==> src/rtl/div_pkg.sv <==
// Shared types and constants for the 8-by-4 unsigned sequential divider.
package div_pkg;

  localparam int DIVIDEND_W = 8;
  localparam int DIVISOR_W  = 4;
  localparam int ITER       = 8;
  localparam int CNT_W      = 3;

  typedef enum logic [1:0] {
    IDLE = 2'd0,
    BUSY = 2'd1,
    DONE = 2'd2
  } state_t;

endpackage

==> src/rtl/div_step.sv <==
// One restoring-division stage: shift in the next dividend bit, subtract the
// divisor when it fits, and report the resulting quotient bit.
module div_step
  import div_pkg::*;
(
  input  logic [DIVISOR_W-1:0] r,
  input  logic                 msb,
  input  logic [DIVISOR_W-1:0] d,
  output logic [DIVISOR_W-1:0] r_next,
  output logic                 qbit
);

  logic [DIVISOR_W:0]   w_t;
  logic [DIVISOR_W-1:0] w_diff;

  assign w_t = {r, msb};
  // Only the low bits of the difference survive, since t - d < d whenever it is taken.
  assign w_diff = w_t[DIVISOR_W-1:0] - d;
  assign qbit   = (w_t >= {1'b0, d});
  assign r_next = qbit ? w_diff : w_t[DIVISOR_W-1:0];

endmodule

==> src/rtl/div8u4_seq.sv <==
// Sequential unsigned restoring divider, one quotient bit per clock, behind
// valid/ready request and response handshakes.
module div8u4_seq
  import div_pkg::*;
(
  input  logic                  clk,
  input  logic                  rst_n,
  input  logic                  in_valid,
  output logic                  in_ready,
  input  logic [DIVIDEND_W-1:0] dividend,
  input  logic [DIVISOR_W-1:0]  divisor,
  output logic                  out_valid,
  input  logic                  out_ready,
  output logic [DIVIDEND_W-1:0] quotient,
  output logic [DIVISOR_W-1:0]  remainder,
  output logic                  div_by_zero
);

  state_t                r_state;
  logic [DIVIDEND_W-1:0] r_q;
  logic [DIVISOR_W-1:0]  r_r;
  logic [DIVISOR_W-1:0]  r_d;
  logic [CNT_W-1:0]      r_cnt;
  logic                  r_dbz;
  logic [DIVIDEND_W-1:0] r_quot;
  logic [DIVISOR_W-1:0]  r_rem;
  logic                  r_dbzOut;

  logic [DIVISOR_W-1:0]  w_rNext;
  logic                  w_qbit;
  logic [DIVIDEND_W-1:0] w_qNext;

  div_step u_step (
    .r      (r_r),
    .msb    (r_q[DIVIDEND_W-1]),
    .d      (r_d),
    .r_next (w_rNext),
    .qbit   (w_qbit)
  );

  assign w_qNext     = {r_q[DIVIDEND_W-2:0], w_qbit};
  assign in_ready    = (r_state == IDLE);
  assign out_valid   = (r_state == DONE);
  assign quotient    = r_quot;
  assign remainder   = r_rem;
  assign div_by_zero = r_dbzOut;

  // Divisor 0 runs the normal algorithm; the flag is purely informational.
  always_ff @(posedge clk or negedge rst_n) begin
    if (!rst_n) begin
      r_state  <= IDLE;
      r_q      <= '0;
      r_r      <= '0;
      r_d      <= '0;
      r_cnt    <= '0;
      r_dbz    <= 1'b0;
      r_quot   <= '0;
      r_rem    <= '0;
      r_dbzOut <= 1'b0;
    end else begin
      case (r_state)
        IDLE: begin
          if (in_valid) begin
            r_q     <= dividend;
            r_d     <= divisor;
            r_r     <= '0;
            r_cnt   <= '0;
            r_dbz   <= (divisor == '0);
            r_state <= BUSY;
          end
        end
        BUSY: begin
          r_q   <= w_qNext;
          r_r   <= w_rNext;
          r_cnt <= r_cnt + 3'd1;
          if (r_cnt == CNT_W'(ITER - 1)) begin
            r_quot   <= w_qNext;
            r_rem    <= w_rNext;
            r_dbzOut <= r_dbz;
            r_state  <= DONE;
          end
        end
        DONE: begin
          if (out_ready) begin
            r_state <= IDLE;
          end
        end
        default: r_state <= IDLE;
      endcase
    end
  end

endmodule

==> config.mk <==
export PLATFORM = asap7
export DESIGN_NAME = div8u4_seq
export DESIGN_NICKNAME = d
export VERILOG_FILES = /design/src/rtl/div_pkg.sv /design/src/rtl/div_step.sv /design/src/rtl/div8u4_seq.sv
export SDC_FILE = /design/constraint.sdc
export NUM_CORES = 1
export LEC_CHECK = 0
export BUFFER_PORTS_ARGS = -buffer_cell BUFx4_ASAP7_75t_R
export CAP_MARGIN = 20
export CORE_ASPECT_RATIO = 2
export CORE_UTILIZATION = 43
export CORNER = WC
export CTS_CLUSTER_SIZE = 28
export DETAILED_ROUTE_END_ITERATION = 6
export SYNTH_ARGS = -nofsm -noshare
export SYNTH_HDL_FRONTEND = slang
export SYNTH_SLANG_ARGS = --single-unit
==> constraint.sdc <==
# times in ps, capacitances in fF
create_clock -name clk -period 450 [get_ports clk]
set_input_delay 22.5 -clock clk [delete_from_list [all_inputs] [get_ports clk]]
set_output_delay 22.5 -clock clk [all_outputs]
set_load 5 [all_outputs]
After elaboration in Yosys (flattened, before gate mapping)

Index checks and enable logic that the tools add are counted.

Register bits after elaboration: 35
Input port bits: 16
Output and inout bits: 15
Logic and storage cells: 36

Add/subtract/negate cells: 2
Magnitude comparators: 1
Equality and inequality tests: 6
Muxes and demuxes: 11
Reduce and logical (&&, ||, !) cells: 7

Operators by type and width:

| operator            | count |
|---|---|
| $pmux 8 s2          | 1 |
| $mux 4              | 2 |
| $mux 8              | 1 |
| $pmux 4 s2          | 1 |
| $mux 2              | 3 |
| $pmux 2 s3          | 1 |
| $pmux 3 s2          | 1 |
| $reduce_and 2->1    | 3 |
| $ge 5x4->1          | 1 |
| $logic_not 4->1     | 1 |
| $ne 2x2->1 const B  | 2 |
| $sub 4x4->4         | 1 |
| $add 3x1->3 const B | 1 |
| $eq 3x3->1 const B  | 1 |
| $mux 3              | 1 |
| $reduce_and 3->1    | 1 |
| $eq 2x1->1 const B  | 1 |
| $eq 2x2->1 const B  | 1 |
| $logic_not 2->1     | 1 |
| $ne 2x1->1 const B  | 1 |
| $reduce_bool 2->1   | 1 |

Logic depth before layout (Yosys ltp)

Gate-level depths: netlist (run 1).

Depth in word-level cells: 3
Depth in mapped cells: 8
Depth with buffers taken out: 7

Cells and area by module

A second synthesis (run 1) with hierarchy kept.

Cells, all modules: 205
Area total of the unflattened synthesis: 27.658 µm²

Modules (own cells, without submodules):

| module     | instances | cells an instance | area an instance (µm²) |
|---|---|---|---|
| div8u4_seq | 1         | 175               | 24.699 |
| div_step   | 1         | 30                | 2.960 |

Worst setup path before layout (run 1)

OpenSTA, ideal clock, no wires.

Kind: reg-to-reg
Start: reg r_d[1]
End: reg r_r[0]
Library setup time: 33.0 ps
Arrival: 398.5 ps
Data required time: 417.0 ps
Setup slack: 18.5 ps
Cell stages (with the launch flop): 8
Buffers on the path: 1
Period minus slack after synthesis: 431.5 ps
Cell sequence: DFFASRHQNx1 > INVx1 > AO22x1 > OA211x2 > OR3x1 > XOR2x2 > AO32x1 > BUFx3

Word-level cells in the longest chain between the ends: 3

RTL lines:

| what                     | line             | text |
|---|---|---|
| start: declaration       | div8u4_seq.sv:22 | `logic [DIVISOR_W-1:0] r_d;` |
| start signal: assignment | div8u4_seq.sv:65 | `r_d <= divisor;` |
| $ge 5x4->1               | div_step.sv:19   | `assign qbit = (w_t >= {1'b0, d});` |
| $mux 4                   | div_step.sv:20   | `assign r_next = qbit ? w_diff : w_t[DIVISOR_W-1:0];` |
| $pmux 4 s2               | div8u4_seq.sv:61 | `case (r_state)` |
| end signal: assignment   | div8u4_seq.sv:74 | `r_r <= w_rNext;` |
| end: declaration         | div8u4_seq.sv:21 | `logic [DIVISOR_W-1:0] r_r;` |

No other way between the ends.
A chain may end at the register's enable or synchronous reset.

Worst setup path in the final report (run 1)

Start: reg r_d[2]
End: reg r_r[0]

Same word-level chain as after synthesis.

==> results.md, run 1 <==
- Synth top area share: 48.0%
- Leak: 318 nW
- GRT Total Usage: 6.83%
- Fin cells: 347
- CP Class: flop to flop
- Detailed Route Iter0 Violations: 41
- Setup Skew: 4.69 ps
- Vias per cell: 5.56
- Critical path startpoint category: flop
- Final Max Tran Viols: 0
- Post-Syn Area: 27.6 um2
- Max Freq: 2400 MHz
- Die W: 7.67 um
- Die H: 13.3 um
- Worst slew pin tran: 242 ps
- Slowest stage cell, crit path: DFFASRHQNx1
- CTS Buf Count: 5
- Cell family with most CP delay: compound AO/OA/AOI/OAI gates
- Synth Area per Inst: 0.145 um2
- Worst Hold Launch: out_ready
- Worst R2R End: r_r[0]
- Worst r2r src: r_d[2]
- Total gr overflow: 0
- HP Class: input port to flop
- Vias in the first global route: 1929
- Crit Path Max Fanout: 8
- Hold Fails Final Rpt: 0
- P_sw: 0.193 mW
- Setup TNS: 0 ps
- M3 WL: 304 um
- DRT M2 WL: 176 um
- Max-Cap Viols: 0
- Pwr dens: 13600 mW/mm2
- Sequential share of the synthesized area: 48.0%
- Worst Reg-to-Reg Cells: 6
- WL/cell: 1.54 um
- Drc violations: 0
- IR drop worst, VDD: 6.66 mV
- Drt total wl: 534 um
- Cells after synthesis: 191
- Req. time, crit path: 504 ps
- Status: finished, final reports clean
- CTS H-tree depth: 2
- Sw Share: 39.9%
- Clock-pin slew on the worst setup and hold paths: 32 ps
- Worst-case clock buffer depth: 2
- Routed Antenna Nets: 0
- Placed Cells incl. Taps: 334
- Antenna diode count: 0
- FF-to-FF setup slack: 33 ps
- CP most frequent cell: OA211x2
- Worst path max stage delay: 104 ps
- RSZ-0062 raised after global routing: no
- Die area: 102 um2
- Hold EP: r_state[1]
- First-pass GRT wire length: 870 um
- Largest net degree at the start of global routing: 36
- CP Capture Type: flop
- Number of distinct library cells after synthesis: 31
- Buf/Inv on CP: 1
- Synth area leader: DFFASRHQNx1
- Later-pin clock latency in the skew report: 80 ps
- Top cells by area, synth: DFFASRHQNx1, NAND2x1, OA21x2
- Vias: 1931
- Asr flop ratio synth: 100%
- Sequential Power Share: 32.3%
- Final period util: 92.6%
- Share of layout cells above drive strength 1: 37.7%
- WL M4: 30 um
- Layout net count: 281
- Crit path time final: 417 ps
- Initial core utilization: 44.4%
- Routability Congestion: 0.498
- # setup viols final: 0
- Clk network pwr share: 10.3%
- IO Port Bufs: 30
- Slew margin rel.: 24.5%
- Critical Path, Cell by Cell: INVx2, OA211x2, OA211x2, OR3x1, XOR2x2, AO32x1
- TritonCTS clock tree: done
- Comb power frac: 57.4%
- Root buf cell: BUFx4
- Hold Path Depth: 4
- Commonest register cell after synthesis: DFFASRHQNx1
- Internal: 0.290 mW
- Levels on crit path: 6
- First-pass DRT Iterations: 3
- Sink Count: 35
- I/O Pins: 31
- CTS resizes: 0
- Yosys Warn Count: 1
- Arrival @ worst endpoint: 471 ps
- Area added between synthesis and finish: 28.4%
- Count of state elements after synthesis: 35
- Core area: 62.2 um2
- Row count: 41
- DPL Wire Length: 411 um
## routing by layer
| metal | GRT usage, % | up-vias | share of wire [%] |
|---|---|---|---|
| M1 | - | 744 | - |
| M5 | 3.35 | 0 | 4.3 |
| M4 | 2.28 | 25 | 5.6 |
| M3 | 15.4 | 74 | 57 |
| M2 | 12.0 | 1088 | 33 |
| M7 | 0 | - | 0 |
| M6 | 0 | 0 | 0 |
## metrics by stage
stage	area, um2	utilization [%]	setup slack [ps]	total power, mW	hold slack, ps
floorplan	29.1	-	18.5	0.393	-5.75
global placement	34.3	55.1	36.5	0.436	55.6
detailed placement	34.3	55.1	31.0	0.437	56.2
CTS	35.5	57.1	31.3	0.487	2.99
global route	35.5	57.1	23.1	0.503	2.18
finish	35.5	57.1	33.1	0.483	5.32
## area by class of cell
class | count | area (um2)
Tap cell | 82 | 2.39
Sequential cell | 35 | 13.3
Timing Repair Buffer | 45 | 4.17
Clock buffer | 8 | 0.860
Tie cell | 35 | 1.53
Fill cell | 382 | 26.7
Inverter | 26 | 1.20
Multi-Input combinational cell | 116 | 12.1
## worst max-delay path by stage
| stage | start | end |
|---|---|---|
| floorplan | r_d[1] | r_r[0] |
| global placement | r_d[2] | r_r[0] |
| detailed placement | r_d[2] | r_r[0] |
| CTS | r_d[2] | r_r[0] |
| global route | r_d[2] | r_r[0] |
| finish | r_d[2] | r_r[0] |
## state kept, by name, indices dropped and copies added, names as in the netlist
| signal | cells |
|---|---|
| remainder | 4 |
| div_by_zero | 1 |
| r_q | 8 |
| r_cnt | 3 |
| r_state | 2 |
| r_d | 4 |
| r_dbz | 1 |
| quotient | 8 |
| r_r | 4 |
## cell usage in the layout, fill, tap and decap left out, types with 4 or more instances in the layout
cell type	n
AND2x2	12
AND3x1	4
AO21x1	10
AOI21x1	8
BUFx2	16
BUFx4	35
DFFASRHQNx1	35
INVx1	22
INVx2	4
NAND2x1	21
OA211x2	11
OA21x2	15
OAI21x1	5
OR3x1	8
TIEHIx1	35
## cell families (layout without fill, tap and decap cells)
kind of cell / count (synthesis) / in the layout / share of synthesized area (%)
xor gates and xnor gates: 3 / 3 / 1.79
other: 1 / 35 / 0.158
AOI/OAI and AO/OA: 58 / 58 / 23.5
adders and majority gates: 1 / 1 / 0.739
DFF: 35 / 35 / 48.0
and+or+nand+nor: 54 / 54 / 17.6
buffers and inverters: 39 / 79 / 8.13
## worst register-to-register path: stages (launching register included)
cell	delay [ps]
DFFASRHQNx1	104
INVx2	36
OA211x2	54
OA211x2	59
OR3x1	50
XOR2x2	54
AO32x1	36
## synthesized netlist by cell type, drive strengths merged (2+ instances only)
cell	n
AND2	12
AND3	4
AND4	3
AO21	10
AO32	3
AOI21	8
AOI22	2
BUF	13
DFFASRHQN	35
INV	26
NAND2	22
NOR2	2
OA21	15
OA211	11
OAI21	5
OR3	8
XOR2	2
## power groups by stage
stage	combinational [mW]	sequential [mW]	clock, mW
final	0.277	0.156	0.0495
after global routing	0.291	0.159	0.0526
after CTS	0.280	0.157	0.0503
after detailed placement	0.278	0.158	0
after global placement	0.278	0.158	0
after floorplan	0.240	0.153	0
## timing repair
action	CTS	global route
setup buffers	0	0
hold endpoints to repair	37	0
hold buffers	5	0
(Power assumes the default switching activity.)
==> run 2: changes to the inputs <==
BUFFER_PORTS_ARGS = -buffer_cell BUFx2_ASAP7_75t_R   (was -buffer_cell BUFx4_ASAP7_75t_R)
SYNTH_HIERARCHICAL = 1   (was unset)
SYNTH_MINIMUM_KEEP_SIZE = 0   (was unset)
==> run 2 against run 1 <==
  * Count of clock-buffer cells in the layout is 1 lower
  * Worst hold slack worse by 2.0 ps
  * Final cell count is 5.2% higher
  * Clock skew is 0.85 ps higher
  * Combinational power is 9.7% lower
  * Setup slack worse by 24 ps
  * Die area hardly changed
  * Synthesized area is 0.10% higher
  * Critical path depth is 3 higher
  * Clock power is 4.4% higher
==> results.md, run 2 <==
- Post-CTS Setup Bufs: 0
- # fillers: 393
- Final Max Tran Viols: 0
- First-pass DRT Iterations: 4
- WL/cell: 1.53 um
- Xor/xnor share of the synthesized area: 1.16%
- Slowest stage cell, crit path: DFFASRHQNx1
- Cell family with most CP delay: compound AO/OA/AOI/OAI gates
- Count of state elements after synthesis: 35
- Vias: 1919
- CP Class: flop to flop
- Drt total wl: 559 um
- Most frequent cells in the layout: BUFx2, INVx1, DFFASRHQNx1, TIEHIx1
- Cells after synthesis: 205
- IR drop worst, VDD: 6.20 mV
- Area added between synthesis and finish: 26.3%
- Simple-gate share of the synthesized area: 18.0%
- Worst-case clock buffer depth: 2
- Critical Path, Cell by Cell: INVx2, INVx2, OA211x2, OA222x2, OA21x2, OR2x2, AOI22x1, OR2x2, OA21x2
- Drc violations: 0
- Post-Syn Area: 27.7 um2
- Worst path max stage delay: 95 ps
- Pwr dens: 12700 mW/mm2
- Final period util: 97.9%
- Final Cell Area: 34.9 um2
- GRT Total Usage: 7.16%
- Fin cells: 365
- Top cells by area, synth: DFFASRHQNx1, OA21x2, INVx1
- CTS H-tree depth: 2
- Placed Cells incl. Taps: 350
- Asr flop ratio synth: 100%
- Initial core utilization: 44.5%
- Layout net count: 300
- Adder-cell share of the synthesized area: 0.738%
- Dpl cell area: 33.4 um2
- Req. time, crit path: 502 ps
- CTS Buf Count: 5
- Status: finished, final reports clean
- Synth Area per Inst: 0.135 um2
- Top cells by count, synth: INVx1, DFFASRHQNx1, AO21x1, OA21x2, OR2x2
- Reg area: 13.3 um2
- Synth area leader: DFFASRHQNx1
- Main combinational cell family by area after synthesis: compound AO/OA/AOI/OAI gates
- # setup viols final: 0
- Routed Antenna Nets: 0
- Arrival @ worst endpoint: 493 ps
- Commonest register cell after synthesis: DFFASRHQNx1
- Total gr overflow: 0
- Die area: 102 um2
- Worst slew pin tran: 234 ps
- Buf/Inv on CP: 2
- Routability Congestion: 0.554
- Clock-pin slew on the worst setup and hold paths: 31 ps
- Crit path time final: 440 ps
- Root buf cell: BUFx4
- Antenna diode count: 0
- Sink Count: 35
- Setup Skew: 5.54 ps
- HP Class: input port to flop
- Vias in the first global route: 1942
- Fin util: 56.2%
- Vias per cell: 5.26
- Share of layout cells above drive strength 1: 39.2%
- IO Port Bufs: 30
- Hold Fails Final Rpt: 0
- CP Capture Type: flop
- Multi-input gate area: 11.3 um2
- Sequential share of the synthesized area: 48.0%
- Yosys Warn Count: 33
- Die H: 13.3 um
- RSZ-0062 raised after global routing: no
- Largest net degree at the start of global routing: 36
- Critical path startpoint category: flop
- Synthesized-area fraction occupied by ao, oa, aoi and oai cells: 20.8%
- Setup TNS: 0 ps
- Most common cell after layout, fill and taps aside: BUFx2
- First-pass GRT wire length: 904 um
- DPL Wire Length: 423 um
- I/O Pins: 31
- Max-Cap Viols: 0
- Core area: 62.2 um2
- TritonCTS clock tree: done
- Max Freq: 2270 MHz
- Top-count cell post-synth: INVx1
- Crit Path Max Fanout: 5
- Leak: 316 nW
- Later-pin clock latency in the skew report: 80 ps
- Row count: 41
- Synth top area share: 48.0%
- Number of distinct library cells after synthesis: 29
- Slew margin rel.: 26.8%
- Detailed Route Iter0 Violations: 22
- Die W: 7.67 um
==> run 2: timing repair <==
action,4_1_cts,5_1_grt
hold endpoints to repair,40,0
hold buffers,8,0
endpoints found under the setup margin,0,1
resized for setup,0,1
==> run 2: final cells by class <==
type / count / area share [%]
sequential: 35 / 38.0
multi-input combinational: 112 / 32.3
timing repair buffer: 49 / 10.2
tap: 82 / 6.84
inverter: 45 / 5.76
tie: 35 / 4.38
clock buffer: 7 / 2.55
==> run 2: worst paths after layout <==
check	slack, ps	endpoint	start	depth (start not counted)
max in group asynchronous	390	r_d[3]	rst_n	2
min in group asynchronous	9	quotient[6]	rst_n	2
hold reg to reg	88	div_by_zero	r_dbz	1
hold / removal	3	r_d[3]	divisor[3]	3
setup / recovery	10	remainder[0]	r_q[7]	9
setup reg to reg	10	remainder[0]	r_q[7]	9
==> run 2: report_power, final <==
part / internal, mW / leakage, nW / switching (mW)
Sequential: 0.123 / 82.6 / 0.0176
Clock: 0.0288 / 15.8 / 0.0230
Combinational: 0.119 / 218 / 0.130
Total: 0.271 / 316 / 0.171
==> run 2: kinds of logic (layout without fill, tap and decap cells) <==
| logic type | Yosys count | in the layout |
|---|---|---|
| xor gates and xnor gates | 2 | 2 |
| and+or+nand+nor | 53 | 53 |
| other | 1 | 35 |
| AOI/OAI and AO/OA | 56 | 56 |
| adders and majority gates | 1 | 1 |
| DFF | 35 | 35 |
| buffers and inverters | 57 | 101 |
==> run 2: through the flow <==
step	worst slack [ps]	hold WS, ps	power (mW)
floorplan	8.65	-5.75	0.355
global placement	15.1	62.8	0.390
detailed placement	10.6	63.9	0.392
CTS	6.44	1.41	0.446
global route	1.35	0.0105	0.462
finish	9.59	3.28	0.442
==> run 2: routing by layer <==
metal / track usage, % / routed length, um
M2: 11.8 / 172
M3: 17.0 / 328
M4: 2.07 / 32
M5: 3.39 / 27
M6: 0 / 0
M7: 0 / 0
==> run 2: worst register-to-register path, stage delays in order, from the launching register on <==
cell	delay, ps
DFFASRHQNx1	95
INVx2	23
INVx2	13
OA211x2	56
OA222x2	50
OA21x2	47
OR2x2	42
AOI22x1	23
OR2x2	34
OA21x2	32
==> run 3: changes to the inputs <==
PLACE_DENSITY = 0.63   (was unset)
==> run 3 against run 2 <==
  * Global-route usage down 0.34 points
  * Core utilization is 0.49 points lower
  * Count of clock-buffer cells in the layout down 1
  * Routed wire length down 3.9%
  * Critical endpoint unchanged
  * Largest cell class unchanged
==> results.md, run 3 (synthesis results as in run 2) <==
- Crit Path Max Fanout: 5
- Detailed Route Iter0 Violations: 61
- Req. time, crit path: 501 ps
- CP Class: flop to flop
- Dpl cell area: 33.4 um2
- Slowest stage cell, crit path: DFFASRHQNx1
- Most common cell after layout, fill and taps aside: BUFx2
- TritonCTS clock tree: done
- Die H: 13.3 um
- WL/cell: 1.48 um
- Critical path startpoint category: flop
- Worst slew pin tran: 245 ps
- Worst-case clock buffer depth: 2
- Antenna diode count: 0
- Sink Count: 35
- DRT M2 WL: 168 um
- Initial core utilization: 44.5%
- Critical Path, Cell by Cell: INVx2, INVx2, OA211x2, OA222x2, OA21x2, OR2x2, AOI22x1, OR2x2, OA21x2
- CTS H-tree depth: 2
- M3 WL: 313 um
- Routability Congestion: 0.549
- Drc violations: 0
- Most frequent cells in the layout: BUFx2, INVx1, DFFASRHQNx1, TIEHIx1
- IR drop worst, VDD: 5.86 mV
- Die W: 7.67 um
- Arrival @ worst endpoint: 490 ps
- Vias: 1938
- HP Class: input port to asynchronous set/reset pin
- Share of layout cells above drive strength 1: 39.0%
- Worst path max stage delay: 95 ps
- First-pass GRT wire length: 869 um
- Routed Antenna Nets: 0
- Status: finished, final reports clean
- Setup Skew: 4.28 ps
- Die area: 102 um2
- Max Freq: 2270 MHz
- Vias per cell: 5.32
- RSZ-0062 raised after global routing: no
- Pwr dens: 12400 mW/mm2
- Root buf cell: BUFx4
- Drt total wl: 537 um
- Area added between synthesis and finish: 25.2%
- Pre-CTS setup slack: 10.9 ps
- Later-pin clock latency in the skew report: 79 ps
- Total gr overflow: 0
- Vias in the first global route: 1870
- Worst Reg-to-Reg Cells: 9
- Cell family with most CP delay: compound AO/OA/AOI/OAI gates
- Crit path time final: 440 ps
- I/O Pins: 31
- WL M4: 29 um
- Setup TNS: 0 ps
- Post-CTS Setup Bufs: 0
- CP Capture Type: flop
- Worst r2r src: r_q[7]
- Slew margin rel.: 23.3%
- Max-Cap Viols: 0
- GRT Total Usage: 6.81%
- Largest net degree at the start of global routing: 36
- # setup viols final: 0
- Final Cell Area: 34.6 um2
- FF-to-FF setup slack: 10 ps
- Buf/Inv on CP: 2
- Worst R2R End: remainder[0]
- Hold Fails Final Rpt: 0
- Clock-pin slew on the worst setup and hold paths: 29 ps
- Core area: 62.2 um2
- Row count: 41
- IO Port Bufs: 30
- Leak: 309 nW
- Final period util: 97.7%
- First-pass DRT Iterations: 3
- CTS Buf Count: 5
- Final Max Tran Viols: 0
- Layout net count: 300
- Setup WS post-layout: 10.4 ps
- DPL Wire Length: 410 um
- Fin util: 55.7%
==> run 3: worst max-delay path by stage <==
stage,start,to,cells past startpoint
6_report,r_q[7],remainder[0],9
5_1_grt,r_q[7],remainder[0],9
4_1_cts,r_q[7],remainder[0],9
3_5_place_dp,r_q[7],remainder[0],9
3_3_place_gp,r_q[7],remainder[0],9
2_1_floorplan,r_r[0],r_r[2],9
==> run 3: metrics by stage <==
stage | hold WS (ps) | instances | power, mW
2_1_floorplan | -5.75 | 239 | 0.355
3_3_place_gp | 63.1 | 349 | 0.388
3_5_place_dp | 64.3 | 349 | 0.390
4_1_cts | 14.3 | 364 | 0.430
5_1_grt | 11.4 | 364 | 0.446
6_report | 7.53 | 364 | 0.428
==> run 3: area by class of cell <==
cell class | instances | area [um2]
Timing Repair Buffer | 49 | 3.57
Tie cell | 35 | 1.53
Multi-Input combinational cell | 112 | 11.3
Tap cell | 82 | 2.39
Inverter | 45 | 2.01
Fill cell | 376 | 27.5
Clock buffer | 6 | 0.583
Sequential cell | 35 | 13.3
==> run 3: per-layer routing <==
layer  vias to the layer above  GRT usage (%)  share of wire, %
M2                        1071           11.7                31
M6                           0              0                 0
M3                          72           15.7                58
M1                         766              -                 -
M5                           0           3.23               4.7
M4                          29           2.20               5.4
M7                           -              0                 0
==> run 3: repair_timing <==
| item | in CTS | in global routing |
|---|---|---|
| resized for setup | 0 | 1 |
| hold endpoints to repair | 40 | 0 |
| hold buffers | 9 | 0 |
| endpoints found under the setup margin | 0 | 1 |
==> run 3: worst register-to-register path, stage delays in order, from the launching register on <==
cell and delay [ps]:
DFFASRHQNx1 95, INVx2 23, INVx2 13, OA211x2 56, OA222x2 49, OA21x2 47, OR2x2 41, AOI22x1 23
OR2x2 34, OA21x2 31
==> run 3: report_power, final <==
| part | leakage [nW] | internal, mW | switching, mW |
|---|---|---|---|
| Sequential | 82.6 | 0.123 | 0.0163 |
| Combinational | 218 | 0.119 | 0.131 |
| Clock | 9.19 | 0.0174 | 0.0215 |
